`config.mk`:
```
export PLATFORM = asap7
export DESIGN_NAME = sipo_deser
export DESIGN_NICKNAME = d
export VERILOG_FILES = /design/src/rtl/sipo_deser.sv
export SDC_FILE = /design/constraint.sdc
export NUM_CORES = 1
export LEC_CHECK = 0
export BUFFER_PORTS_ARGS = -buffer_cell BUFx2_ASAP7_75t_R
export CAP_MARGIN = 10
export CORE_MARGIN = 1.2
export CORE_UTILIZATION = 40
export CORNER = BC
export DETAILED_ROUTE_END_ITERATION = 16
export GPL_TIMING_DRIVEN = 0
export HOLD_SLACK_MARGIN = 3.0
export RECOVER_POWER = 50
export SYNTH_ARGS = -nofsm -noshare
export SYNTH_HDL_FRONTEND = slang
export SYNTH_SLANG_ARGS = --single-unit
```
`constraint.sdc`:
```
# times in ps, capacitances in fF
create_clock -name clk -period 230 [get_ports clk]
set_input_delay 23 -clock clk [delete_from_list [all_inputs] [get_ports clk]]
set_output_delay 23 -clock clk [all_outputs]
set_load 1 [all_outputs]
```
`src/rtl/sipo_deser.sv`:
```
// Serial-in / parallel-out deserializer.
// Assembles WIDTH serial bits (MSB- or LSB-first, direction latched on the first bit)
// into a word presented with a valid/ready handshake. A word that completes while
// the previous one is still unconsumed is dropped and flagged through a sticky overrun.
module sipo_deser #(
  parameter int unsigned WIDTH = 16
) (
  input  logic                     clk,
  input  logic                     rst_n,
  input  logic                     ser_in,
  input  logic                     ser_valid,
  input  logic                     frame_start,
  input  logic                     msb_first,
  output logic [WIDTH-1:0]         data_out,
  output logic                     out_valid,
  input  logic                     out_ready,
  output logic [$clog2(WIDTH)-1:0] bit_cnt,
  output logic                     overrun,
  input  logic                     clr_ovr
);

  localparam int unsigned CntW = $clog2(WIDTH);

  typedef enum logic [0:0] {StIdle, StAccum} state_e;

  state_e            state_q, state_d;
  logic [CntW-1:0]   cnt_q, cnt_d;
  logic [WIDTH-1:0]  shreg_q, shreg_d;
  logic              dir_q, dir_d;
  logic [WIDTH-1:0]  data_q, data_d;
  logic              valid_q, valid_d;
  logic              ovr_q, ovr_d;

  logic              restart;
  logic [CntW-1:0]   pos;
  logic              dir;
  logic [WIDTH-1:0]  base;
  logic [WIDTH-1:0]  word;
  logic              last;
  logic              xfer;
  logic              lost;

  // Bit insertion: a new word starts from a clean register at position 0, either from
  // IDLE or when frame_start aborts the partial word in the same cycle.
  always_comb begin
    restart = frame_start || (state_q == StIdle);
    pos     = restart ? '0 : cnt_q;
    dir     = restart ? msb_first : dir_q;
    base    = restart ? '0 : shreg_q;
    word    = base;
    if (dir) begin
      word = {base[WIDTH-2:0], ser_in};
    end else begin
      word[pos] = ser_in;
    end
    last = ser_valid && (pos == CntW'(WIDTH - 1));
    xfer = valid_q && out_ready;
    lost = last && valid_q && !out_ready;
  end

  // Next-state for the accumulator FSM and the output handshake.
  always_comb begin
    state_d = state_q;
    cnt_d   = cnt_q;
    shreg_d = shreg_q;
    dir_d   = dir_q;
    data_d  = data_q;
    valid_d = valid_q;
    ovr_d   = ovr_q;

    if (frame_start) begin
      state_d = StIdle;
      cnt_d   = '0;
      shreg_d = '0;
    end

    if (ser_valid) begin
      dir_d = dir;
      if (last) begin
        state_d = StIdle;
        cnt_d   = '0;
        shreg_d = '0;
      end else begin
        state_d = StAccum;
        cnt_d   = pos + CntW'(1);
        shreg_d = word;
      end
    end

    // A completing word may replace one being consumed this cycle; otherwise it is lost.
    if (last && !lost) begin
      data_d  = word;
      valid_d = 1'b1;
    end else if (xfer) begin
      valid_d = 1'b0;
    end

    // Set has priority over clear.
    if (lost) begin
      ovr_d = 1'b1;
    end else if (clr_ovr) begin
      ovr_d = 1'b0;
    end
  end

  // State and registered outputs; direction defaults to MSB-first out of reset.
  always_ff @(posedge clk or negedge rst_n) begin
    if (!rst_n) begin
      state_q <= StIdle;
      cnt_q   <= '0;
      shreg_q <= '0;
      dir_q   <= 1'b1;
      data_q  <= '0;
      valid_q <= 1'b0;
      ovr_q   <= 1'b0;
    end else begin
      state_q <= state_d;
      cnt_q   <= cnt_d;
      shreg_q <= shreg_d;
      dir_q   <= dir_d;
      data_q  <= data_d;
      valid_q <= valid_d;
      ovr_q   <= ovr_d;
    end
  end

  assign data_out  = data_q;
  assign out_valid = valid_q;
  assign bit_cnt   = cnt_q;
  assign overrun   = ovr_q;

endmodule

```
==> impl.org, run 1 <==
** Run status
- The run finished with clean final reports.

** Clocking
- The later pin in the worst-skew pair is clocked with a latency of 39 ps.
- Clock tree from TritonCTS :: done
- In this run the post-CTS setup repair buffer count came out at 0.
- Buffer cell driving the clock tree root :: BUFx2
- The number of clock buffers added by TritonCTS is 5.
- For this design, the sink count on the clock tree is 40.
- CTS built an H-tree with a depth of 2.
- After clock tree synthesis, the clock-pin slew on the worst setup and hold paths is approximately 27 ps.
- In this run the deepest clock path goes through 2 buffers.

** Final layout
- Cells with a size suffix above 1 make up 34.2% of the layout.
- The finished cells cover approximately 42 um2.
- From synthesis to final layout, the design area changed by 18.9%.
- Share of the core filled with cells :: between 40% and 50%
- Net total in the final layout :: between 300 and 400
- Post-route non-filler standard cell count :: 393
- Diode insertion count for antenna repair :: 0

** Yosys
- For this run, the register share of the synthesized area comes to 43.3%.
- Synth Register Bits :: 40
- Mean area per synthesized cell :: about 0.14 um2
- After technology mapping, the gate count stands at 248.
- For this run, the number of Yosys warnings is 1.
- Leading cell types by total area after synthesis :: DFFASRHQNx1 43%, OA21x2 5.5%, AOI21x1 5.0%, OAI22x1 4.6%, INVx1 4.5%
- Top cell type's share of synthesized area :: between 40% and 50%
- Total standard cell area after synthesis :: 35.0 um2
- Cell type contributing the most total cell area after synthesis :: DFFASRHQNx1
- The number of different library cells used by synthesis comes to 34.

** Power and ir drop
- Power Total :: roughly 430 uW
- IR analysis of the VDD net gives a maximum drop of approximately 2.6 mV.
- Dividing total power by cell area gives a power density of roughly 10,000 mW/mm2.
- The analysis attributes to cell leakage a power of ~23 nW.

** Die
- The die covers 138 um2.
- The region available for standard cell placement spans ~85 um2.
- In this run the core area contains 34 standard-cell rows.
- # IOs :: 30
- Horizontal die dimension :: 11.8 um
- In this run the vertical extent of the chip is approximately 12 um.
- Initial standard-cell utilization of the core :: about two fifths

** Worst setup path
- Arrival time at the worst endpoint :: approximately 240 ps
- The critical path starts at bit_cnt[3]$_DFFE_PN0P_.
- Req. time, crit path :: between 200 and 300 ps
- Worst reg2reg endpoint :: data_out[12]$_DFFE_PN0P_
- The critical path ends at data_out[12]$_DFFE_PN0P_.
- Critical path capture point type :: register
- Reg2Reg Setup Slack :: ~17 ps
- The critical path in this run is classified as reg2reg.
- The number of cells on the worst reg-to-reg path is 7.
- Crit path max fanout :: 10
- CP startpoint kind :: register
- Launching point of the worst reg2reg path :: bit_cnt[3]$_DFFE_PN0P_

** Timing
- Max Fclk :: around 4.7 GHz
- Setup repair after global routing left no endpoint under its margin.
- Relative slew slack :: 57.5%
- Worst path setup slack after routing :: approximately 17 ps
- Final critical-path required period :: roughly 210 ps
- Least-Margin Pin Slew :: 136 ps
- Number of hold violations in the final report :: 0
- In the finished design, the share of the clock period the worst path needs comes to between 90 and 100%.
- Final Slew Violations :: 0
- Setup violations remaining at the end of the flow were counted as 0.
- Post-Route Hold Slack :: roughly 0.87 ps
- Worst setup skew after layout :: around 3.7 ps
- Setup total negative slack on the finished layout was measured at 0 ps.

** Placement
- OpenSTA, run right after detailed placement, puts the worst setup slack at approximately 21 ps.
- Once placement finished, the instance area stood at slightly above 40 um2.
- Placed wire-length estimate after detailed placement :: between 500 and 600 um
- IO Port Bufs :: 28
- Counting tap cells, the placed design contains a total of 383 instances.
- Placer's final routability congestion estimate :: 0.586

** GRT
- M4 GRT Util :: approximately 1.8%
- In this run the most used layer during global routing was M2.
- GR Layer Usage M2 :: 17.5%
- Overall track demand over capacity in global routing :: a little under 7%
- M3 routing resource usage after global routing :: 13.1%
- The total overflow left after global routing is 0.
- The number of global-route vias before repair is 2,334.
- Entering global routing, the biggest net connects 41 pins.
- Global-route wire length before repair :: around 1200 um

** Detailed routing
- Using the TritonRoute via totals, the vias-per-cell ratio works out to between 6 and 7.
- For this run, design rule violations remaining after detail routing come to 0.
- Routed wire length per instance :: around 1.9 um
- Detailed routing inserted a total of around 2,700 vias.
- 1st-iter DRT viols :: 61
- First drt pass iteration count :: 4
- For this block, the routed nets add up to approximately 760 um of wire.
- The detail route stage leaves a number of antenna-violating nets equal to 0.

** Worst hold path
- Class of the tightest hold or removal check :: in2async

** Flow run
- Max-cap violations :: 0
==> worst max-delay path: stages (launching register included) <==
cell,delay (ps)
DFFASRHQNx1,46
BUFx6f,19
OR4x1,34
OR3x2,32
AO21x2,23
BUFx6f,16
AND2x2,18
AOI21x1,8
==> worst min path at each step <==
stage | startpoint | endpoint | slack, ps | depth (start not counted)
2_1_floorplan | rst_n | dir_q$_DFFE_PN1P_ | -3 | 0
3_3_place_gp | clr_ovr | overrun$_DFFE_PN0P_ | 30 | 2
3_5_place_dp | clr_ovr | overrun$_DFFE_PN0P_ | 30 | 2
4_1_cts | rst_n | data_out[6]$_DFFE_PN0P_ | 6 | 1
5_1_grt | rst_n | data_out[6]$_DFFE_PN0P_ | 4 | 1
6_report | rst_n | data_out[6]$_DFFE_PN0P_ | 0.9 | 1
==> cells in the mapped netlist <==
master       instances
AND2x2              12
AND3x1               5
AND4x1               1
AND4x2               1
AO21x1               8
AO21x2               1
AO221x1              2
AO22x1               5
AO32x1               9
AOI21x1             15
AOI22x1              4
BUFx2                9
BUFx3                4
BUFx4                1
BUFx6f               4
DFFASRHQNx1         40
INVx1               36
INVx2                2
NAND2x1             13
NOR2x1               6
OA211x2              2
OA21x2              19
OA22x2               5
OA33x2               4
OAI21x1              6
OAI22x1             11
OR2x2                4
OR2x4                1
OR3x1                9
OR3x2                2
OR3x4                1
OR4x1                4
TIEHIx1              1
XNOR2x2              1
==> cells by family (layout without fill, tap and decap cells) <==
group / Yosys count / count (layout) / synth area share (%)
DFF: 40 / 40 / 43.3
AOI/OAI and AO/OA: 91 / 91 / 31.2
other: 1 / 40 / 0.125
and+or+nand+nor: 59 / 59 / 15.3
buffers and inverters: 56 / 94 / 9.65
xor gates and xnor gates: 1 / 1 / 0.458
==> layout make-up <==
class | instances | area (um2)
inverters | 38 | 1.69
fillers | 502 | 43.6
repair buffers | 31 | 2.26
plain buffers | 18 | 1.69
multi-input cells | 151 | 16.4
tie cells | 40 | 1.75
well taps | 68 | 1.98
flip-flops and latches | 40 | 15.2
clock buffers | 7 | 0.671
==> registers in the layout, summed over array words and instances (netlist names) <==
name,cells
dir_q,1
state_q,1
out_valid,1
shreg_q,16
overrun,1
bit_cnt,4
data_out,16
==> placed cells by master (no fill, tap or decap), types with 2 or more instances in the layout <==
master	n
BUFx2	46
DFFASRHQNx1	40
TIEHIx1	40
INVx1	36
OA21x2	19
AOI21x1	15
NAND2x1	13
AND2x2	12
OAI22x1	11
AO32x1	9
OR3x1	9
AO21x1	8
NOR2x1	6
OAI21x1	6
AND3x1	5
OA22x2	5
AO22x1	5
BUFx3	4
BUFx6f	4
OA33x2	4
OR2x2	4
AOI22x1	4
OR4x1	4
INVx2	2
OR3x2	2
AO221x1	2
OA211x2	2
==> power breakdown <==
group	leakage (nW)	switching [mW]	internal, mW
Sequential	4.54	0.00447	0.187
Combinational	18.0	0.0562	0.0313
Clock	0.489	0.0838	0.0643
==> layer usage <==
layer | routed length (um) | part of all wire, % | vias up
M1 | - | - | 980
M2 | 310 | 41 | 1492
M3 | 357 | 47 | 180
M4 | 72 | 9.5 | 23
M5 | 19 | 2.5 | 0
M6 | 0 | 0 | 0
M7 | 0 | 0 | -
==> what timing repair did <==
| action | 4_1_cts | 5_1_grt |
|---|---|---|
| setup endpoints to repair | 0 | 0 |
| resized for setup | 0 | 0 |
| hold endpoints to repair | 2 | 0 |
| hold buffers | 3 | 0 |
(Power assumes the default switching activity.)
==> run 2, diff against run 1 <==
- clock period: 230 -> 240 ps (I/O delays scaled with it)
==> run 2 against run 1 <==
  * Non-clock buffer count unchanged
  * Sequential power fell by 4%
  * Power is 4.4% lower
  * Clock skew is 0.31 ps lower
  * Wire length decreased by 0.39%
  * First-iteration DRC count grew 11%
  * Highest routed layer unchanged
==> impl.org, run 2 (synthesized netlist as in run 1, its figures left out) <==
** Run status
- The flow ran to the end, and the final reports show no timing, DRC or antenna violations.

** Clocking
- In this run the clock root is driven by a BUFx2.
- Clock sinks :: 40
- TritonCTS built the clock tree.
- In this run the deepest clock path goes through 2 buffers.
- Clock latency on the worst-skew pair :: around 39 ps
- Post-CTS timing repair inserted 0 buffers for setup.
- Cts bufs inserted :: 5
- Clock-pin slew was measured on the worst setup and hold paths at about 27 ps.
- The clock tree synthesis step divided the H-tree into 2 levels.

** Power and ir drop
- In this run the power density over the cells is 9810 mW/mm2.
- Peak ir drop on the vdd network :: about 2.5 mV
- LEAKAGE :: ~23 nW

** Placement
- Post-placement setup slack :: ~31 ps
- Number of placed instances with taps included :: 383
- Summing all placed instances gives a cell area of roughly 41 um2.
- Buffers placed on the I/O ports in this run total 28.
- The congestion estimate from routability-driven global placement came to around 0.59.
- The HPWL after detailed placement is 557 um.

** Detailed routing
- 1st-iter DRT viols :: 68
- Routed wire length per instance :: 1.93 um
- The detail route stage leaves a number of antenna-violating nets equal to 0.
- After detailed routing, the number of remaining DRC violations is 0.
- Summing over every cut layer, the via total after detailed routing is ~2,600.
- The first detailed-routing pass took 4 iterations.
- Dividing the detail-routed via count by the number of cells gives 6.69.
- Detailed-route wire length :: between 700 and 800 um

** Timing
- RSZ-0062 raised after global routing :: no
- For the pin with the worst max-slew slack, the measured transition is approximately 140 ps.
- Summed over all failing endpoints, the final setup total negative slack is 0 ps.
- Worst path setup slack after routing :: 26.6 ps
- Headroom to the max-slew limit came out at 56.9%.
- The smallest clock period supported by the final layout is computed as approximately 210 ps.
- Static timing analysis puts the maximum clock frequency at around 4.7 GHz.
- Clock skew on the completed layout was measured at approximately 3.4 ps.
- Final-report setup violation count :: 0
- The hold violation count in the final report came to 0.
- The worst path uses roughly nine tenths of the clock period.
- The max-slew violation count was 0.

** Die
- In this run the standard cell core region covers roughly 85 um2.
- 30 I/O pins were placed.
- Horizontal die dimension :: 11.8 um
- The die is approximately 12 um tall.
- The floorplan has 34 rows.
- Area of the die :: between 100 and 150 um2
- Once the floorplan was initialized, standard cells occupied approximately 41% of the core.

** GRT
- The number of global-route vias before repair came to about 2,300.
- Summed over all layers, the global routing overflow is 0.
- The first global-routing pass estimated 1230 um of wire.
- For this run, the total global-route usage over all layers was measured as slightly below 7%.
- Entering global routing, the biggest net connects 41 pins.

** Final layout
- For this run, the number of standard cells in the final layout without fillers is between 300 and 400.
- The filler cells instantiated in the layout total slightly above 500.
- Registers take between 15 and 20 um2.
- After routing the design area is approximately 42 um2.
- The repair_antennas step left the layout with diodes totalling 0.
- In the final layout, the share of cells above drive strength 1 is between 30% and 40%.
- Summing all multi-input logic gate instances after layout gives about 16 um2.
- Leaving out fill and tap cells, the most frequent cell in the layout is BUFx2.
- Post-synthesis to final-layout area growth :: 18.9%
- The top cell types in the final layout, fill and taps aside, are 46 x BUFx2, 40 x DFFASRHQNx1, 40 x TIEHIx1, 36 x INVx1, 19 x OA21x2.
- The final layout contains ~330 nets.

** Flow run
- Max-cap violations :: 0

** Worst setup path
- Req. time, crit path :: ~270 ps
- Reg2Reg Setup Slack :: 27 ps
- The endpoint identified for the worst register-to-register timing path is data_out[12]$_DFFE_PN0P_.
- Launching point of the worst reg2reg path :: bit_cnt[3]$_DFFE_PN0P_
- Category of the most critical setup path :: reg2reg
- Count of cells along the worst register-to-register path :: 7
- Data on the critical path arrives at its endpoint at 240 ps.
- In this run the worst path has a maximum fanout of 10.
- The worst setup path is captured at a register.
- CP startpoint kind :: register

** Worst hold path
- Class of the tightest hold or removal check :: in2async
[run 2: worst max-delay path by stage]
stage	from	end	slack (ps)
final	bit_cnt[3]$_DFFE_PN0P_	data_out[12]$_DFFE_PN0P_	27
after CTS	bit_cnt[3]$_DFFE_PN0P_	data_out[0]$_DFFE_PN0P_	27
after global routing	bit_cnt[3]$_DFFE_PN0P_	data_out[1]$_DFFE_PN0P_	18
after detailed placement	bit_cnt[3]$_DFFE_PN0P_	data_out[0]$_DFFE_PN0P_	31
after floorplan	bit_cnt[3]$_DFFE_PN0P_	data_out[13]$_DFFE_PN0P_	44
after global placement	bit_cnt[3]$_DFFE_PN0P_	data_out[0]$_DFFE_PN0P_	32
[run 2: critical path, stage by stage, from the launching register on]
cell,delay [ps]
DFFASRHQNx1,46
BUFx6f,19
OR4x1,34
OR3x2,32
AO21x2,23
BUFx6f,16
AND2x2,18
AOI21x1,8
[run 2: through the flow]
stage,utilization (%),power [mW],hold slack [ps]
2_1_floorplan,-,0.253,-1.79
3_3_place_gp,47.8,0.272,30.6
3_5_place_dp,47.8,0.272,31.1
4_1_cts,48.8,0.410,3.70
5_1_grt,48.9,0.422,5.06
6_report,48.9,0.409,1.62
[run 2: timing repair]
action                    4_1_cts  5_1_grt
hold endpoints to repair        1        1
hold buffers                    2        1
gates resized for setup         0        0
[run 2: routing by layer]
metal	routed length, um	vias to the layer above	global-route usage [%]	share of wire (%)
M7	0	-	0	0
M6	0	0	0	0
M5	18	0	1.65	2.4
M4	73	22	1.80	9.6
M3	361	168	13.1	48
M2	304	1459	17.5	40
M1	-	980	-	-
[run 2: cell type report]
| class | count | share of cell area (%) |
|---|---|---|
| plain buffers | 18 | 4.06 |
| clock buffers | 7 | 1.61 |
| inverters | 38 | 4.06 |
| multi-input cells | 151 | 39.5 |
| flip-flops and latches | 40 | 36.4 |
| well taps | 68 | 4.76 |
| tie cells | 40 | 4.20 |
| repair buffers | 31 | 5.43 |
[run 2: power by group]
group | switching, mW | internal (mW)
Combinational | 0.0538 | 0.0300
Sequential | 0.00428 | 0.179
Clock | 0.0795 | 0.0616
==> run 3, diff against run 2 <==
- CTS_BUF_LIST: not set -> BUFx2_ASAP7_75t_R
==> run 3 against run 2 <==
  * Clock skew up 0.87 ps
  * Combinational power barely moved
  * First-iteration DRC count unchanged
  * Global-route usage stayed put
  * Sequential power barely moved
  * Largest power group unchanged
  * Critical path depth stayed put
  * Highest routed layer unchanged
  * Critical path type unchanged
==> impl.org, run 3 (synthesized netlist as in run 1, its figures left out) <==
** Detailed routing
- The detailed router put a total of around 300 um of wire on M2.
- # DRC :: 0
- Via density :: 6.71
- Routed wl M4 :: 81 um
- M3 wire len :: 360 um
- After the first detailed-routing iteration, the DRC count stood at just under 70.
- In this run the remaining antenna-violating nets after routing total 0.
- Detailed-route wire length :: ~760 um
- Routed wire length per instance :: ~1.9 um
- First drt pass iteration count :: 4
- For this block, the via count after detailed routing is around 2,600.

** Timing
- Final clock period utilization by the worst path :: roughly nine tenths
- RSZ-0062 raised after global routing :: no
- Max Fclk :: between 4 and 5 GHz
- The clock arrives with 4.25 ps of skew.
- For the final routed database, the setup TNS stands at 0 ps.
- Worst path setup slack after routing :: 25.3 ps
- Relative slew slack :: between 50% and 60%
- Setup violations remaining at the end of the flow were counted as 0.
- Final Slew Violations :: 0
- Final critical-path required period :: between 200 and 250 ps
- Least-Margin Pin Slew :: around 140 ps
- Number of hold violations in the final report :: 0

** Die
- Height of the die :: 11.8 um
- # IOs :: 30
- For this configuration, the core starts out at a cell density of 41.1%.
- Measured along the x axis, the die boundary spans about 12 um.
- Core Box Area :: ~85 um2
- The floorplan step defined a die boundary enclosing between 100 and 150 um2.
- After floorplanning, the core was divided into 34 placement rows.

** Run status
- The run finished with clean final reports.

** GRT
- Most utilized layer in the global route result :: M2
- Overflow after GRT :: 0
- Overall track demand over capacity in global routing :: 6.96%
- Global-route wire length before repair :: roughly 1200 um
- Pin count of the biggest net entering global routing :: 41
- M4 GRT Util :: ~1.8%
- For this run, global-route usage on M3 was measured as 13.0%.
- The number of global-route vias before repair is between 2,000 and 2,500.
- Global routing consumed, on the M2 layer, about 18% of the routing resources.

** Clocking
- Clock tree from TritonCTS :: done
- Count of instances resized after the clock tree is built :: 0
- At the later pin of the worst-skew pair, clock insertion delay measures 40 ps.
- # H-tree levels :: 2
- Clock sinks :: 40
- Clock input transition at the sequential cells of the worst setup and hold paths :: ~27 ps
- Post-CTS setup buffer count :: 0
- Cts bufs inserted :: 5
- Counting along the longest clock path gives a buffer depth of 2.
- Buffer cell driving the clock tree root :: BUFx2

** Worst setup path
- The most numerous cell type found on the critical path is BUFx6f.
- The critical path goes through BUFx6f, OR4x1, OR3x2, AO21x2, BUFx6f, AND2x2, AOI21x1.
- Critical path capture point type :: register
- Arrival time at the worst endpoint :: approximately 240 ps
- STA classifies the critical path startpoint as a register.
- The largest single stage delay on the critical path is about 46 ps.
- Grouping stages by cell kind, the critical path spends the most delay in simple AND/OR/NAND/NOR gates.
- In this run the worst path has a maximum fanout of 10.
- WP depth :: 7
- Setup slack on the worst reg-to-reg path comes out at 25 ps.
- Category of the most critical setup path :: reg2reg
- Count of cells along the worst register-to-register path :: 7
- Req. time, crit path :: roughly 270 ps
- Buf+Inv Stages, Crit Path :: 2
- Max stage delay cell, worst path :: DFFASRHQNx1

** Placement
- Placed wire-length estimate after detailed placement :: 557 um
- Buffers placed on the I/O ports in this run total 28.
- At the end of routability-driven placement, the weighted congestion stood at just under 0.6.
- Timing analysis after detailed placement gives a worst setup slack of approximately 31 ps.

** Final layout
- Leaving out fill and tap cells, the most frequent cell in the layout is BUFx2.
- At the end of the flow, the number of nets in the layout was around 330.
- Diode insertion count for antenna repair :: 0
- Cells with a size suffix above 1 make up roughly 34% of the layout.
- Commonest non-fill, non-tap cells in the layout :: 46 x BUFx2, 40 x DFFASRHQNx1, 40 x TIEHIx1, 36 x INVx1, 19 x OA21x2
- The area growth from synthesis to layout is 18.4%.

** Flow run
- Max-cap violations :: 0

** Power and ir drop
- Peak ir drop on the vdd network :: roughly 2.3 mV
- Dividing total power by cell area gives a power density of slightly above 9000 mW/mm2.
- The analysis attributes to cell leakage a power of ~23 nW.

** Worst hold path
- Class of the tightest hold or removal check :: in2async
[run 3: cell count changes in the layout (fill, tap and decap cells not counted)]
cell	before	now
BUFx12	1	0
INVx2	2	3
[run 3: worst paths after layout]
kind | startpoint | to
max reg2reg | bit_cnt[3]$_DFFE_PN0P_ | data_out[12]$_DFFE_PN0P_
min reg2reg | data_out[10]$_DFFE_PN0P_ | data_out[10]$_DFFE_PN0P_
max in group asynchronous | rst_n | dir_q$_DFFE_PN1P_
min | rst_n | data_out[6]$_DFFE_PN0P_
min in group clk | ser_valid | bit_cnt[3]$_DFFE_PN0P_
max | bit_cnt[3]$_DFFE_PN0P_ | data_out[12]$_DFFE_PN0P_
[run 3: area by class of cell]
type | instances | area [um2]
fillers | 506 | 43.8
inverters | 38 | 1.69
repair buffers | 31 | 2.26
multi-input cells | 151 | 16.4
clock buffers | 6 | 0.437
flip-flops and latches | 40 | 15.2
clock inverters | 1 | 0.0583
well taps | 68 | 1.98
tie cells | 40 | 1.75
plain buffers | 18 | 1.69
[run 3: report_power, final]
part / total [mW] / switching [mW] / internal (mW)
sequential: 0.184 / 0.00427 / 0.179
combinational: 0.0839 / 0.0539 / 0.0300
clock: 0.115 / 0.0805 / 0.0350
total: 0.383 / 0.139 / 0.244
[run 3: repair_timing]
item                                    CTS  global route
endpoints found under the setup margin    0             0
hold buffers                              2             1
hold endpoints to repair                  1             1
[run 3: stage by stage]
step	hold WS [ps]	total power, mW	util, %	cell area [um2]	std cells
2_1_floorplan	-1.79	0.253	-	36.7	287
3_3_place_gp	30.6	0.272	47.8	40.8	383
3_5_place_dp	31.1	0.272	47.8	40.8	383
4_1_cts	3.89	0.383	48.6	41.4	392
5_1_grt	5.27	0.396	48.6	41.5	393
6_report	1.78	0.383	48.6	41.5	393
[run 3: layer usage]
metal / up-vias / part of all wire [%]
M1: 980 / -
M2: 1451 / 40
M3: 182 / 47
M4: 24 / 11
M5: 0 / 2.4
M6: 0 / 0
M7: - / 0
